--- config.mk ---
export PLATFORM = ihp-sg13g2
export DESIGN_NAME = alu_pipe
export DESIGN_NICKNAME = d
export VERILOG_FILES = /design/src/rtl/alu_pipe.sv
export SDC_FILE = /design/constraint.sdc
export NUM_CORES = 1
export LEC_CHECK = 0
export BUFFER_PORTS_ARGS = -buffer_cell sg13g2_buf_2
export CAP_MARGIN = 20
export CORE_UTILIZATION = 35
export CTS_BUF_LIST = sg13g2_buf_4 sg13g2_buf_8
export CTS_CLUSTER_DIAMETER = 30
export DETAILED_ROUTE_END_ITERATION = 8
export GPL_TIMING_DRIVEN = 1
export PLACE_DENSITY = 0.55
export SLEW_MARGIN = 10
export SYNTH_ARGS = -nofsm -noshare
export SYNTH_HDL_FRONTEND = slang
export SYNTH_SLANG_ARGS = --single-unit
--- constraint.sdc ---
create_clock -name clk -period 4 [get_ports clk]
set_clock_uncertainty 0.1 [all_clocks]
set_input_delay 0.4 -clock clk [delete_from_list [all_inputs] [get_ports clk]]
set_output_delay 0.4 -clock clk [all_outputs]
set_load 0.02 [all_outputs]
--- src/rtl/alu_pipe.sv ---
// Two-stage pipelined ALU with valid/ready on both sides, status flags,
// an illegal-opcode error bit and an opaque tag carried with each operation.
module alu_pipe #(
    parameter int WIDTH = 8,
    parameter int TAG_W = 4
) (
    input  logic             clk,
    input  logic             reset_n,
    input  logic             in_valid_i,
    output logic             in_ready_o,
    input  logic [WIDTH-1:0] a_i,
    input  logic [WIDTH-1:0] b_i,
    input  logic [3:0]       op_i,
    input  logic [TAG_W-1:0] tag_i,
    output logic             out_valid_o,
    input  logic             out_ready_i,
    output logic [WIDTH-1:0] alu_o,
    output logic [TAG_W-1:0] tag_o,
    output logic             zero_o,
    output logic             neg_o,
    output logic             carry_o,
    output logic             ovf_o,
    output logic             err_o
);

    localparam int SHW = $clog2(WIDTH);
    localparam int MSB = WIDTH - 1;

    typedef enum logic [3:0] {
        OP_ADD  = 4'd0,
        OP_SUB  = 4'd1,
        OP_SLL  = 4'd2,
        OP_SRL  = 4'd3,
        OP_AND  = 4'd4,
        OP_OR   = 4'd5,
        OP_XOR  = 4'd6,
        OP_EQL  = 4'd7,
        OP_SRA  = 4'd8,
        OP_SLT  = 4'd9,
        OP_SLTU = 4'd10,
        OP_ROL  = 4'd11,
        OP_ROR  = 4'd12
    } op_e;

    logic             r_s1_v;
    logic [WIDTH-1:0] r_s1_a;
    logic [WIDTH-1:0] r_s1_b;
    logic [3:0]       r_s1_op;
    logic [TAG_W-1:0] r_s1_tag;

    logic             r_s2_v;
    logic [WIDTH-1:0] r_alu;
    logic [TAG_W-1:0] r_tag;
    logic             r_zero;
    logic             r_neg;
    logic             r_carry;
    logic             r_ovf;
    logic             r_err;

    logic             w_s2_adv;
    logic             w_s1_adv;
    logic [WIDTH:0]   w_sum;
    logic [WIDTH:0]   w_diff;
    logic [SHW-1:0]   w_sh;
    logic [2*WIDTH-1:0] w_rol2;
    logic [2*WIDTH-1:0] w_ror2;
    logic [WIDTH-1:0] w_res;
    logic             w_carry;
    logic             w_ovf;
    logic             w_err;

    // Ready depends only on stage occupancy and downstream ready, never on in_valid_i.
    assign w_s2_adv   = !r_s2_v || out_ready_i;
    assign w_s1_adv   = !r_s1_v || w_s2_adv;
    assign in_ready_o = w_s1_adv;

    assign w_sum  = {1'b0, r_s1_a} + {1'b0, r_s1_b};
    assign w_diff = {1'b0, r_s1_a} - {1'b0, r_s1_b};
    assign w_sh   = r_s1_b[SHW-1:0];
    // Rotates come from a doubled operand so a zero amount naturally returns a.
    assign w_rol2 = {r_s1_a, r_s1_a} << w_sh;
    assign w_ror2 = {r_s1_a, r_s1_a} >> w_sh;

    always_comb begin
        w_res   = '0;
        w_carry = 1'b0;
        w_ovf   = 1'b0;
        w_err   = 1'b0;
        case (r_s1_op)
            OP_ADD: begin
                w_res   = w_sum[WIDTH-1:0];
                w_carry = w_sum[WIDTH];
                w_ovf   = (r_s1_a[MSB] == r_s1_b[MSB]) && (w_sum[MSB] != r_s1_a[MSB]);
            end
            OP_SUB: begin
                w_res   = w_diff[WIDTH-1:0];
                w_carry = w_diff[WIDTH];
                w_ovf   = (r_s1_a[MSB] != r_s1_b[MSB]) && (w_diff[MSB] != r_s1_a[MSB]);
            end
            OP_SLL:  w_res = r_s1_a << w_sh;
            OP_SRL:  w_res = r_s1_a >> w_sh;
            OP_AND:  w_res = r_s1_a & r_s1_b;
            OP_OR:   w_res = r_s1_a | r_s1_b;
            OP_XOR:  w_res = r_s1_a ^ r_s1_b;
            OP_EQL:  w_res = {{(WIDTH-1){1'b0}}, (r_s1_a == r_s1_b)};
            OP_SRA:  w_res = $signed(r_s1_a) >>> w_sh;
            OP_SLT:  w_res = {{(WIDTH-1){1'b0}}, ($signed(r_s1_a) < $signed(r_s1_b))};
            OP_SLTU: w_res = {{(WIDTH-1){1'b0}}, (r_s1_a < r_s1_b)};
            OP_ROL:  w_res = w_rol2[2*WIDTH-1:WIDTH];
            OP_ROR:  w_res = w_ror2[WIDTH-1:0];
            default: w_err = 1'b1;
        endcase
    end

    always_ff @(posedge clk or negedge reset_n) begin
        if (!reset_n) begin
            r_s1_v   <= 1'b0;
            r_s1_a   <= '0;
            r_s1_b   <= '0;
            r_s1_op  <= '0;
            r_s1_tag <= '0;
        end else if (w_s1_adv) begin
            r_s1_v <= in_valid_i;
            if (in_valid_i) begin
                r_s1_a   <= a_i;
                r_s1_b   <= b_i;
                r_s1_op  <= op_i;
                r_s1_tag <= tag_i;
            end
        end
    end

    always_ff @(posedge clk or negedge reset_n) begin
        if (!reset_n) begin
            r_s2_v  <= 1'b0;
            r_alu   <= '0;
            r_tag   <= '0;
            r_zero  <= 1'b0;
            r_neg   <= 1'b0;
            r_carry <= 1'b0;
            r_ovf   <= 1'b0;
            r_err   <= 1'b0;
        end else if (w_s2_adv) begin
            r_s2_v <= r_s1_v;
            if (r_s1_v) begin
                r_alu   <= w_res;
                r_tag   <= r_s1_tag;
                r_zero  <= (w_res == '0);
                r_neg   <= w_res[MSB];
                r_carry <= w_carry;
                r_ovf   <= w_ovf;
                r_err   <= w_err;
            end
        end
    end

    assign out_valid_o = r_s2_v;
    assign alu_o       = r_alu;
    assign tag_o       = r_tag;
    assign zero_o      = r_zero;
    assign neg_o       = r_neg;
    assign carry_o     = r_carry;
    assign ovf_o       = r_ovf;
    assign err_o       = r_err;

endmodule

==> flow_summary.toml, run 1 <==
[status]
status = "completed"

[sta]
setup_viol_count_final = 0
period_share_pct = 58.0
hold_viol_final = 0
drv_slew = 0
fanout_violations = 0
worstMarginPinSlew_ns = 0.503
rsz0062_at_grt = "no"
max_freq_mhz = 431
tns_ns = 0
relSlewSlack_pct = 79.9
period_minus_slack_ns = 2.32

[die]
tap_cells = 0
die_w_um = 175
ios = 47
die_area_um2 = 30700
initial_core_util_pct = 36.1
row_count = 36
core-area_um2 = 19000
die_h_um = 175

[clocking]
ctsHoldBuffers = 0
htree_num_levels = 3
cts_buffer_depth = 2
cts_tree = "built"
cts_buffers = 9
cts.repair.resized = 0
cts_setup_buffers = 0
clk_latency_ns = 0.18
path_clk_slew_ns = 0.03
cts.sinks = 42
cts-root-buf = "buf_8"

[global_route]
grt_usage_pct = 7.02
grt_start_max_net_pins = 9
grt_pass1_wl_mm = 24.5
overflow = 0
grt_pass1_vias = 3735
antenna_found_initial = 0

[power_and_ir_drop]
p_leak_nw = 754
fin_total_pwr_w = 0.00163
ir_worst_vdd_mv = 1.25
power.density_nw_per_um2 = 220

[layout]
drive_gt1_share_pct = 12.5
fill_cells = 1246
n_antenna_cell = 0
fin_area_um2 = 7380
regArea_um2 = 2060
synthToLayoutAreaGrowth_pct = 7.45
multiInputGateArea_um2 = 4220
instances_no_fill = 544
nets = 568

[drt]
drt_wl_total_mm = 15.8
drc_errors = 0
drtIter0Drc = 210
ant_nets = 0
post_drt_wl_per_cell_um = 29.1
vias_per_cell = 6.76
dr.pass1.iters = 4
vias = 3680

[worst_setup_path]
ff2ff_path_depth = 12
slowest_delay_ns = 0.30
cp.arrival_ns = 2.26
crit_slowest_cell = "dfrbpq_1"
endpoint = "zero_o"
start_kind = "flop"
crit_chain = "buf_1 > buf_1 > buf_1 > mux2_1 > mux2_1 > nand2_1 > nand3_1 > o21ai_1 > nand4_1 > nor3_1 > nand4_1 > o21ai_1"
cp.required_ns = 3.94
critPathLaunch = "r_s1_b[0]"
path_max_fanout = 8
critical-path-top-cell-by-count = "buf_1"
ff2ff_setup_slack_ns = 1.68
cp-end-kind = "flop"
path_class = "flop to flop"
worstReg2RegEnd = "zero_o"
reg2reg_from = "r_s1_b[0]"

[yosys]
ys_types = 36
yosysMostFrequentCell = "mux2_1"
ys_top_cells_by_count = "mux2_1 (56), dfrbpq_1 (42), a21oi_1 (40), o21ai_1 (37), nor2_1 (36)"
avgSynthCellArea_um2 = 14.2
syn_inst = 484
synth-seq-cells = 42
netlist.area_leader.share_pct = 30.0
synth.top_cells.by_area = "dfrbpq_1 (30%), mux2_1 (15%), a21oi_1 (5.3%), o21ai_1 (4.9%), nor2_1 (3.8%)"
syn_nets = 512
yosys_warnings = 1
yosysTopAreaCell = "dfrbpq_1"
syn-cell-area_um2 = 6870
yosysSeqAreaShare_pct = 30.0
synth_ff_type = "dfrbpq_1"

[placement]
hpwl_mm = 12.8
place_congestion = 0.498
dp.cells = 529
placed_area_um2 = 7130
io_buffers = 46

[job]
drv_cap = 0

[worst_hold_path]
hold_class = "flop to flop"
## registers in the layout (all words and copies together) (netlist names)
name	flops
out_valid_o	1
err_o	1
r_s1_a	8
zero_o	1
alu_o	8
r_s1_tag	4
ovf_o	1
r_s1_op	4
tag_o	4
r_s1_v	1
carry_o	1
r_s1_b	8
## power breakdown
part,switching [W],internal [W]
logic,0.000349,0.000263
registers,0.0000452,0.000674
clock network,0.000125,0.000170
total,0.000519,0.00111
## cell type report
class | count | share of cell area (%)
multi-input cells | 377 | 57.2
flip-flops and latches | 42 | 27.9
repair buffers | 96 | 10.6
clock buffers | 9 | 2.88
inverters | 14 | 1.03
clock inverters | 6 | 0.443
## cells in the final DEF, fill, tap and decap left out, types with 5 or more instances in the layout
cell type / instances
mux2_1: 56
a21o_1: 8
buf_2: 46
buf_8: 9
xnor2_1: 9
or2_1: 10
nand2_1: 34
inv_1: 20
nor4_1: 5
nand2b_1: 14
a21oi_1: 40
nor2_1: 36
dfrbpq_1: 42
nor2b_1: 11
and2_1: 14
a221oi_1: 12
buf_1: 50
nor3_1: 25
o21ai_1: 37
a22oi_1: 11
nand3_1: 18
nand4_1: 8
## metrics by stage
step	setup slack (ns)	util (%)	hold slack (ns)
6_report	1.68	38.8	0.185
5_1_grt	1.50	38.8	0.215
4_1_cts	1.72	38.8	0.189
3_5_place_dp	1.73	37.5	0.180
3_3_place_gp	1.86	37.5	0.181
2_1_floorplan	2.46	-	0.184
## critical path, delay by kind of cell, from the launching register on
family          cells  cell delay, ns
compound gates      2            0.24
simple gates        5            0.59
flops               1            0.30
buf+inv             3            0.62
mux                 2            0.35
## metal layers
metal / part of all wire [%] / up-vias / wire length, um / global-route usage, %
Metal5: 0.063 / - / 10 / 0
Metal4: 4.4 / 2 / 695 / 0.133
Metal1: - / 1855 / - / -
Metal2: 48 / 1710 / 7550 / 16.5
Metal3: 48 / 113 / 7560 / 11.9
## how the worst min path moves through the flow
stage	from	to	slack, ns	cells past startpoint
after global placement	carry_o	carry_o	0.18	2
after floorplan	r_s1_v	out_valid_o	0.18	1
after global routing	zero_o	zero_o	0.21	2
after detailed placement	zero_o	zero_o	0.18	2
final	alu_o[6]	alu_o[6]	0.19	2
after CTS	zero_o	zero_o	0.19	2
## kinds of logic after synthesis
kind of cell	after synthesis	share of synthesized area, %
buffers and inverters	65	8.59
DFF	42	30.0
AOI/OAI and AO/OA	111	16.6
xor gates and xnor gates	12	2.54
muxes	60	17.0
and+or+nand+nor	194	25.3
Power figures use the tool's default switching activity.
==> run 2, diff against run 1 <==
--- a/config.mk
+++ b/config.mk
@@ -5,6 +5,7 @@
 export SDC_FILE = /design/constraint.sdc
 export NUM_CORES = 1
 export LEC_CHECK = 0
+export ABC_AREA = 1
 export BUFFER_PORTS_ARGS = -buffer_cell sg13g2_buf_2
 export CAP_MARGIN = 20
 export CORE_UTILIZATION = 35
@@ -12,7 +13,7 @@
 export CTS_CLUSTER_DIAMETER = 30
 export DETAILED_ROUTE_END_ITERATION = 8
 export GPL_TIMING_DRIVEN = 1
-export PLACE_DENSITY = 0.55
+export PLACE_DENSITY = 0.57
 export SLEW_MARGIN = 10
 export SYNTH_ARGS = -nofsm -noshare
 export SYNTH_HDL_FRONTEND = slang
==> constraint.sdc (replaced) <==
create_clock -name clk -period 2 [get_ports clk]
set_clock_uncertainty 0.1 [all_clocks]
set_input_delay 0.2 -clock clk [delete_from_list [all_inputs] [get_ports clk]]
set_output_delay 0.2 -clock clk [all_outputs]
set_load 0.02 [all_outputs]
==> run 2 against run 1 <==
Cell count rose by 11%. Routed wire length down 12%. Non-clock buffer count shrank 13. Global-route usage fell by 0.12 points. Fmax grew 28%. Critical path depth grew 7. Sequential power grew 100%. Synthesized area down 10%. First-iteration DRC count grew 22%. Final area fell by 8.5%. Core utilization increased by 0.99 points. Largest cell class unchanged. Highest routed layer is now Metal4.
==> flow_summary.toml, run 2 <==
[worst_setup_path]
critPathLaunch = "r_s1_b[0]"
endpoint = "zero_o"
worstReg2RegEnd = "zero_o"
path_max_fanout = 7
slowest_delay_ns = 0.23
ff2ff_path_depth = 19
cp-end-kind = "flop"
start_kind = "flop"
critical-path-top-cell-by-count = "nand2_2"
cp.arrival_ns = 1.82
path_class = "flop to flop"
reg2reg_from = "r_s1_b[0]"
crit_chain = "buf_4 > nand2_1 > o21ai_1 > nand2_2 > nand2_1 > nand2_2 > nand2_2 > nand2_2 > nand2_2 > nand2_2 > nand2_1 > nand2_2 > nand3_1 > nand2_1 > nor2b_1 > nand2_1 > nor2_2 > nand2_2 > nand2_2"
ff2ff_setup_slack_ns = 0.19
cp.required_ns = 2.01
crit_slowest_cell = "dfrbpq_2"

[drt]
dr.pass1.iters = 4
vias = 3550
drc_errors = 0
drt_wl_total_mm = 13.9
ant_nets = 0
post_drt_wl_per_cell_um = 23.0
vias_per_cell = 5.89
drtIter0Drc = 256

[clocking]
cts-root-buf = "buf_4"
cts_buffer_depth = 2
cts_tree = "built"
clk_latency_ns = 0.23
cts_buffers = 9
ctsHoldBuffers = 0
cts.sinks = 42
path_clk_slew_ns = 0.05
htree_num_levels = 3

[power_and_ir_drop]
power.density_nw_per_um2 = 425
combPwrFrac_pct = 35.8
p_sw_w = 0.000948
ir_worst_vdd_mv = 7.83
p_int_w = 0.00192
clock_power_share_pct = 13.3
p_leak_nw = 652
swShare_pct = 33.0
p_seq_share_pct = 50.8
fin_total_pwr_w = 0.00287

[sta]
fanout_violations = 0
setup_viol_count_final = 0
max_freq_mhz = 551
setup_slack_ns = 0.185
period_share_pct = 90.7
worst_hold_slack_ns = 0.0420
hold_viol_final = 0
tns_ns = 0
drv_slew = 0
relSlewSlack_pct = 85.1
period_minus_slack_ns = 1.81
rsz0062_at_grt = "no"
worstMarginPinSlew_ns = 0.372

[yosys]
synth-seq-cells = 42
syn-cell-area_um2 = 6150
avgSynthCellArea_um2 = 11.6
yosysSeqAreaShare_pct = 33.4
ys_top_cells_by_count = "nand2_1 (127), nor2_1 (77), inv_1 (58), nand3_1 (51), a21oi_1 (47)"
synth_ff_type = "dfrbpq_1"
netlist.area_leader.share_pct = 33.4
synth.top_cells.by_area = "dfrbpq_1 (33%), nand2_1 (15%), nor2_1 (9.1%), nand3_1 (7.5%), a21oi_1 (6.9%)"
ys_types = 31
yosysMostFrequentCell = "nand2_1"
syn_nets = 557
yosys_warnings = 1
yosysTopAreaCell = "dfrbpq_1"
syn_inst = 529

[global_route]
overflow = 0
grt_usage_pct = 6.90
grt_pass1_vias = 3594
grt_pass1_wl_mm = 22.4
grt_start_max_net_pins = 9
antenna_found_initial = 0

[layout]
mostFrequentLayoutCells = "nand2_1 (126), nor2_1 (75), inv_1 (62)"
n_antenna_cell = 0
nets = 627
final_common_cell = "nand2_1"
synthToLayoutAreaGrowth_pct = 9.73
drive_gt1_share_pct = 15.8
fill_cells = 1165
instances_no_fill = 603

[placement]
hpwl_mm = 11.7
io_buffers = 46
pre_cts_slack_ns = 0.159
place_congestion = 0.505
dp.cells = 586

[status]
status = "completed"

[die]
tap_cells = 0
initial_core_util_pct = 36.3
row_count = 34
die_h_um = 168
die_area_um2 = 28100
die_w_um = 168
core-area_um2 = 17000
ios = 47

[worst_hold_path]
hold_class = "primary input to flop"

[job]
drv_cap = 0
## run 2: metrics by stage
stage	utilization (%)	area [um2]
2_1_floorplan	-	6150
3_3_place_gp	38.6	6550
3_5_place_dp	38.6	6550
4_1_cts	39.6	6710
5_1_grt	39.8	6750
6_report	39.8	6750
## run 2: layer usage
layer   up-vias  track usage [%]  routed length [um]
Metal1     1867                -                   -
Metal3       95             11.4                6480
Metal5        -                0                   0
Metal2     1588             16.8                6810
Metal4        0           0.0325                 602
## run 2: worst min path at each step
| stage | from | to | cells after the start |
|---|---|---|---|
| 2_1_floorplan | r_s1_tag[0] | r_s1_tag[0] | 2 |
| 3_3_place_gp | tag_o[1] | tag_o[1] | 2 |
| 3_5_place_dp | tag_o[1] | tag_o[1] | 2 |
| 4_1_cts | tag_i[1] | r_s1_tag[1] | 3 |
| 5_1_grt | op_i[3] | r_s1_op[3] | 3 |
| 6_report | op_i[3] | r_s1_op[3] | 3 |
## run 2: critical path, delay by kind of cell (launching register included)
kind            cells  cell delay, ns
flops               1            0.23
buf+inv             1            0.13
simple gates       17            1.09
compound gates      1            0.17
## run 2: cell families after synthesis
| family | count (synthesis) | synth area share, % |
|---|---|---|
| AOI/OAI and AO/OA | 83 | 12.9 |
| xor gates and xnor gates | 5 | 1.18 |
| buffers and inverters | 85 | 10.1 |
| DFF | 42 | 33.4 |
| muxes | 7 | 2.06 |
| and+or+nand+nor | 307 | 40.3 |
## run 2: final cells by class
class	count	area (um2)	area share [%]
multi-input combinational	402	3490	51.6
sequential	42	2060	30.5
timing repair buffer	83	700	10.4
inverter	61	341	5.05
clock buffer	9	131	1.93
clock inverter	6	32.7	0.484
## run 2: timing repair
item,4_1_cts,5_1_grt
setup endpoints to repair,0,4
setup buffers,0,2
resized for setup,0,10
## run 2: power by group through the flow
stage / Sequential, W / Clock (W) / Combinational (W)
finish: 0.00146 / 0.000383 / 0.00103
floorplan: 0.00151 / 0 / 0.000688
global route: 0.00148 / 0.000430 / 0.00116
CTS: 0.00146 / 0.000396 / 0.00102
global placement: 0.00147 / 0 / 0.00102
detailed placement: 0.00147 / 0 / 0.00102
==> run 3, diff against run 2 <==
--- a/config.mk
+++ b/config.mk
@@ -8,9 +8,9 @@
 export ABC_AREA = 1
 export BUFFER_PORTS_ARGS = -buffer_cell sg13g2_buf_2
 export CAP_MARGIN = 20
+export CORE_ASPECT_RATIO = 0.75
 export CORE_UTILIZATION = 35
 export CTS_BUF_LIST = sg13g2_buf_4 sg13g2_buf_8
-export CTS_CLUSTER_DIAMETER = 30
 export DETAILED_ROUTE_END_ITERATION = 8
 export GPL_TIMING_DRIVEN = 1
 export PLACE_DENSITY = 0.57
==> run 3 against run 2 <==
Largest cell class unchanged. Hold slack gained 0.056 ns. First-iteration DRC count is 14% lower. Clock power up 51%.
==> flow_summary.toml, run 3 (same netlist as run 2, synthesis figures left out) <==
[sta]
relSlewSlack_pct = 84.0
period_share_pct = 90.0
setup_slack_ns = 0.200
period_minus_slack_ns = 1.80
drv_slew = 0
max_freq_mhz = 556
hold_viol_final = 0
setup_viol_count_final = 0
tns_ns = 0
rsz0062_at_grt = "no"
fanout_violations = 0
worstMarginPinSlew_ns = 0.402

[die]
ios = 47
die_w_um = 188
tap_cells = 0
die_h_um = 150
die_area_um2 = 28200
initial_core_util_pct = 35.6
core-area_um2 = 17300
row_count = 30

[power_and_ir_drop]
clock_power_share_pct = 18.7
p_sw_w = 0.00100
swShare_pct = 32.2
p_leak_nw = 670
p_int_w = 0.00210
fin_total_pwr_w = 0.00310
combPwrFrac_pct = 34.0
power.density_nw_per_um2 = 452
p_seq_share_pct = 47.3
ir_worst_vdd_mv = 5.87

[global_route]
grt_start_max_net_pins = 9
antenna_found_initial = 0
grt_pass1_vias = 3727
grt_pass1_wl_mm = 22.2
overflow = 0
grt_usage_pct = 6.89

[clocking]
clk_latency_ns = 0.18
cts_buffer_depth = 2
cts_buffers = 9
cts-root-buf = "buf_8"
cts.sinks = 42
cts_tree = "built"
path_clk_slew_ns = 0.03
htree_num_levels = 3

[worst_setup_path]
cp.required_ns = 1.96
crit_chain = "inv_2 > nand2_1 > nor2_2 > inv_1 > nor2_1 > a21oi_1 > nand2_1 > nor2_1 > nand2_2 > nor2_1 > nand2_1 > nor2_1 > nand2_1 > nor2_1 > nor2b_1 > nand2_1 > nor2_2 > nand2_2 > nand2_2"
cp.arrival_ns = 1.76
path_buf_inv = 2
cp-end-kind = "flop"
crit_slowest_cell = "dfrbpq_1"
path_max_fanout = 6
slowest_delay_ns = 0.23
crit_family = "simple AND/OR/NAND/NOR gates"
start_kind = "flop"
path_class = "flop to flop"

[drt]
wl_metal3_mm = 7.74
wl_metal2_mm = 6.09
drt_wl_total_mm = 14.3
wl_metal4_um = 459
dr.pass1.iters = 4
post_drt_wl_per_cell_um = 23.6
drc_errors = 0
drtIter0Drc = 221
vias_per_cell = 5.92
ant_nets = 0
vias = 3581

[layout]
drive_gt1_share_pct = 15.4
mostFrequentLayoutCells = "nand2_1 (125), nor2_1 (76), inv_1 (62)"
n_antenna_cell = 0
instances_no_fill = 605
final_common_cell = "nand2_1"
synthToLayoutAreaGrowth_pct = 11.6
fill_cells = 1191
nets = 629
fin_area_um2 = 6870

[worst_hold_path]
hold_class = "primary input to flop"

[status]
status = "completed"

[placement]
io_buffers = 46
placed_area_um2 = 6580
place_congestion = 0.511
pre_cts_slack_ns = 0.143
hpwl_mm = 12.1
dp.cells = 589

[job]
drv_cap = 0
[run 3: cell type report]
cell class	instances	area, um2	share of cell area, %
clock buffer	9	212	3.09
inverter	61	341	4.97
multi-input combinational	402	3490	50.7
clock inverter	6	32.7	0.475
timing repair buffer	85	737	10.7
sequential	42	2060	30.0
[run 3: per-layer routing]
| metal | GRT usage (%) | part of all wire, % |
|---|---|---|
| Metal5 | 0 | 0 |
| Metal3 | 13.5 | 54 |
| Metal2 | 14.0 | 43 |
| Metal4 | 0 | 3.2 |
[run 3: worst register-to-register path, stage by stage, from the launching register on]
cell and delay, ns:
dfrbpq_1 0.23, inv_2 0.08, nand2_1 0.09, nor2_2 0.11, inv_1 0.09, nor2_1 0.04, a21oi_1 0.07, nand2_1 0.06
nor2_1 0.10, nand2_2 0.08, nor2_1 0.06, nand2_1 0.07, nor2_1 0.06, nand2_1 0.05, nor2_1 0.06, nor2b_1 0.10
nand2_1 0.08, nor2_2 0.07, nand2_2 0.05, nand2_2 0.03
[run 3: worst paths after layout]
kind | start | end | slack, ns | depth (start not counted)
worst max-delay path | r_s1_op[1] | zero_o | 0.20 | 19
worst min-delay path | a_i[2] | r_s1_a[2] | 0.1 | 3
worst max register to register | r_s1_op[1] | zero_o | 0.20 | 19
worst min register to register | tag_o[2] | tag_o[2] | 0.19 | 2
max in group asynchronous | reset_n | alu_o[3] | 1.17 | 3
min in group asynchronous | reset_n | tag_o[1] | 0.11 | 1
[run 3: what timing repair did]
| item | CTS | global route |
|---|---|---|
| endpoints found under the setup margin | 0 | 4 |
| hold buffers | 0 | 0 |
| gates resized for setup | 0 | 10 |
| setup buffers | 0 | 1 |
[run 3: power by group through the flow]
| stage | logic (W) | registers (W) | clock network (W) |
|---|---|---|---|
| CTS | 0.00104 | 0.00147 | 0.000591 |
| detailed placement | 0.00104 | 0.00148 | 0 |
| finish | 0.00106 | 0.00147 | 0.000580 |
| global placement | 0.00104 | 0.00147 | 0 |
| global route | 0.00117 | 0.00149 | 0.000628 |
| floorplan | 0.000688 | 0.00151 | 0 |
[run 3: metrics by stage]
stage | hold WS, ns | util, %
finish | 0.0981 | 39.7
global route | 0.0816 | 39.7
CTS | 0.0875 | 39.4
detailed placement | 0.182 | 38.0
global placement | 0.177 | 38.0
floorplan | 0.171 | -
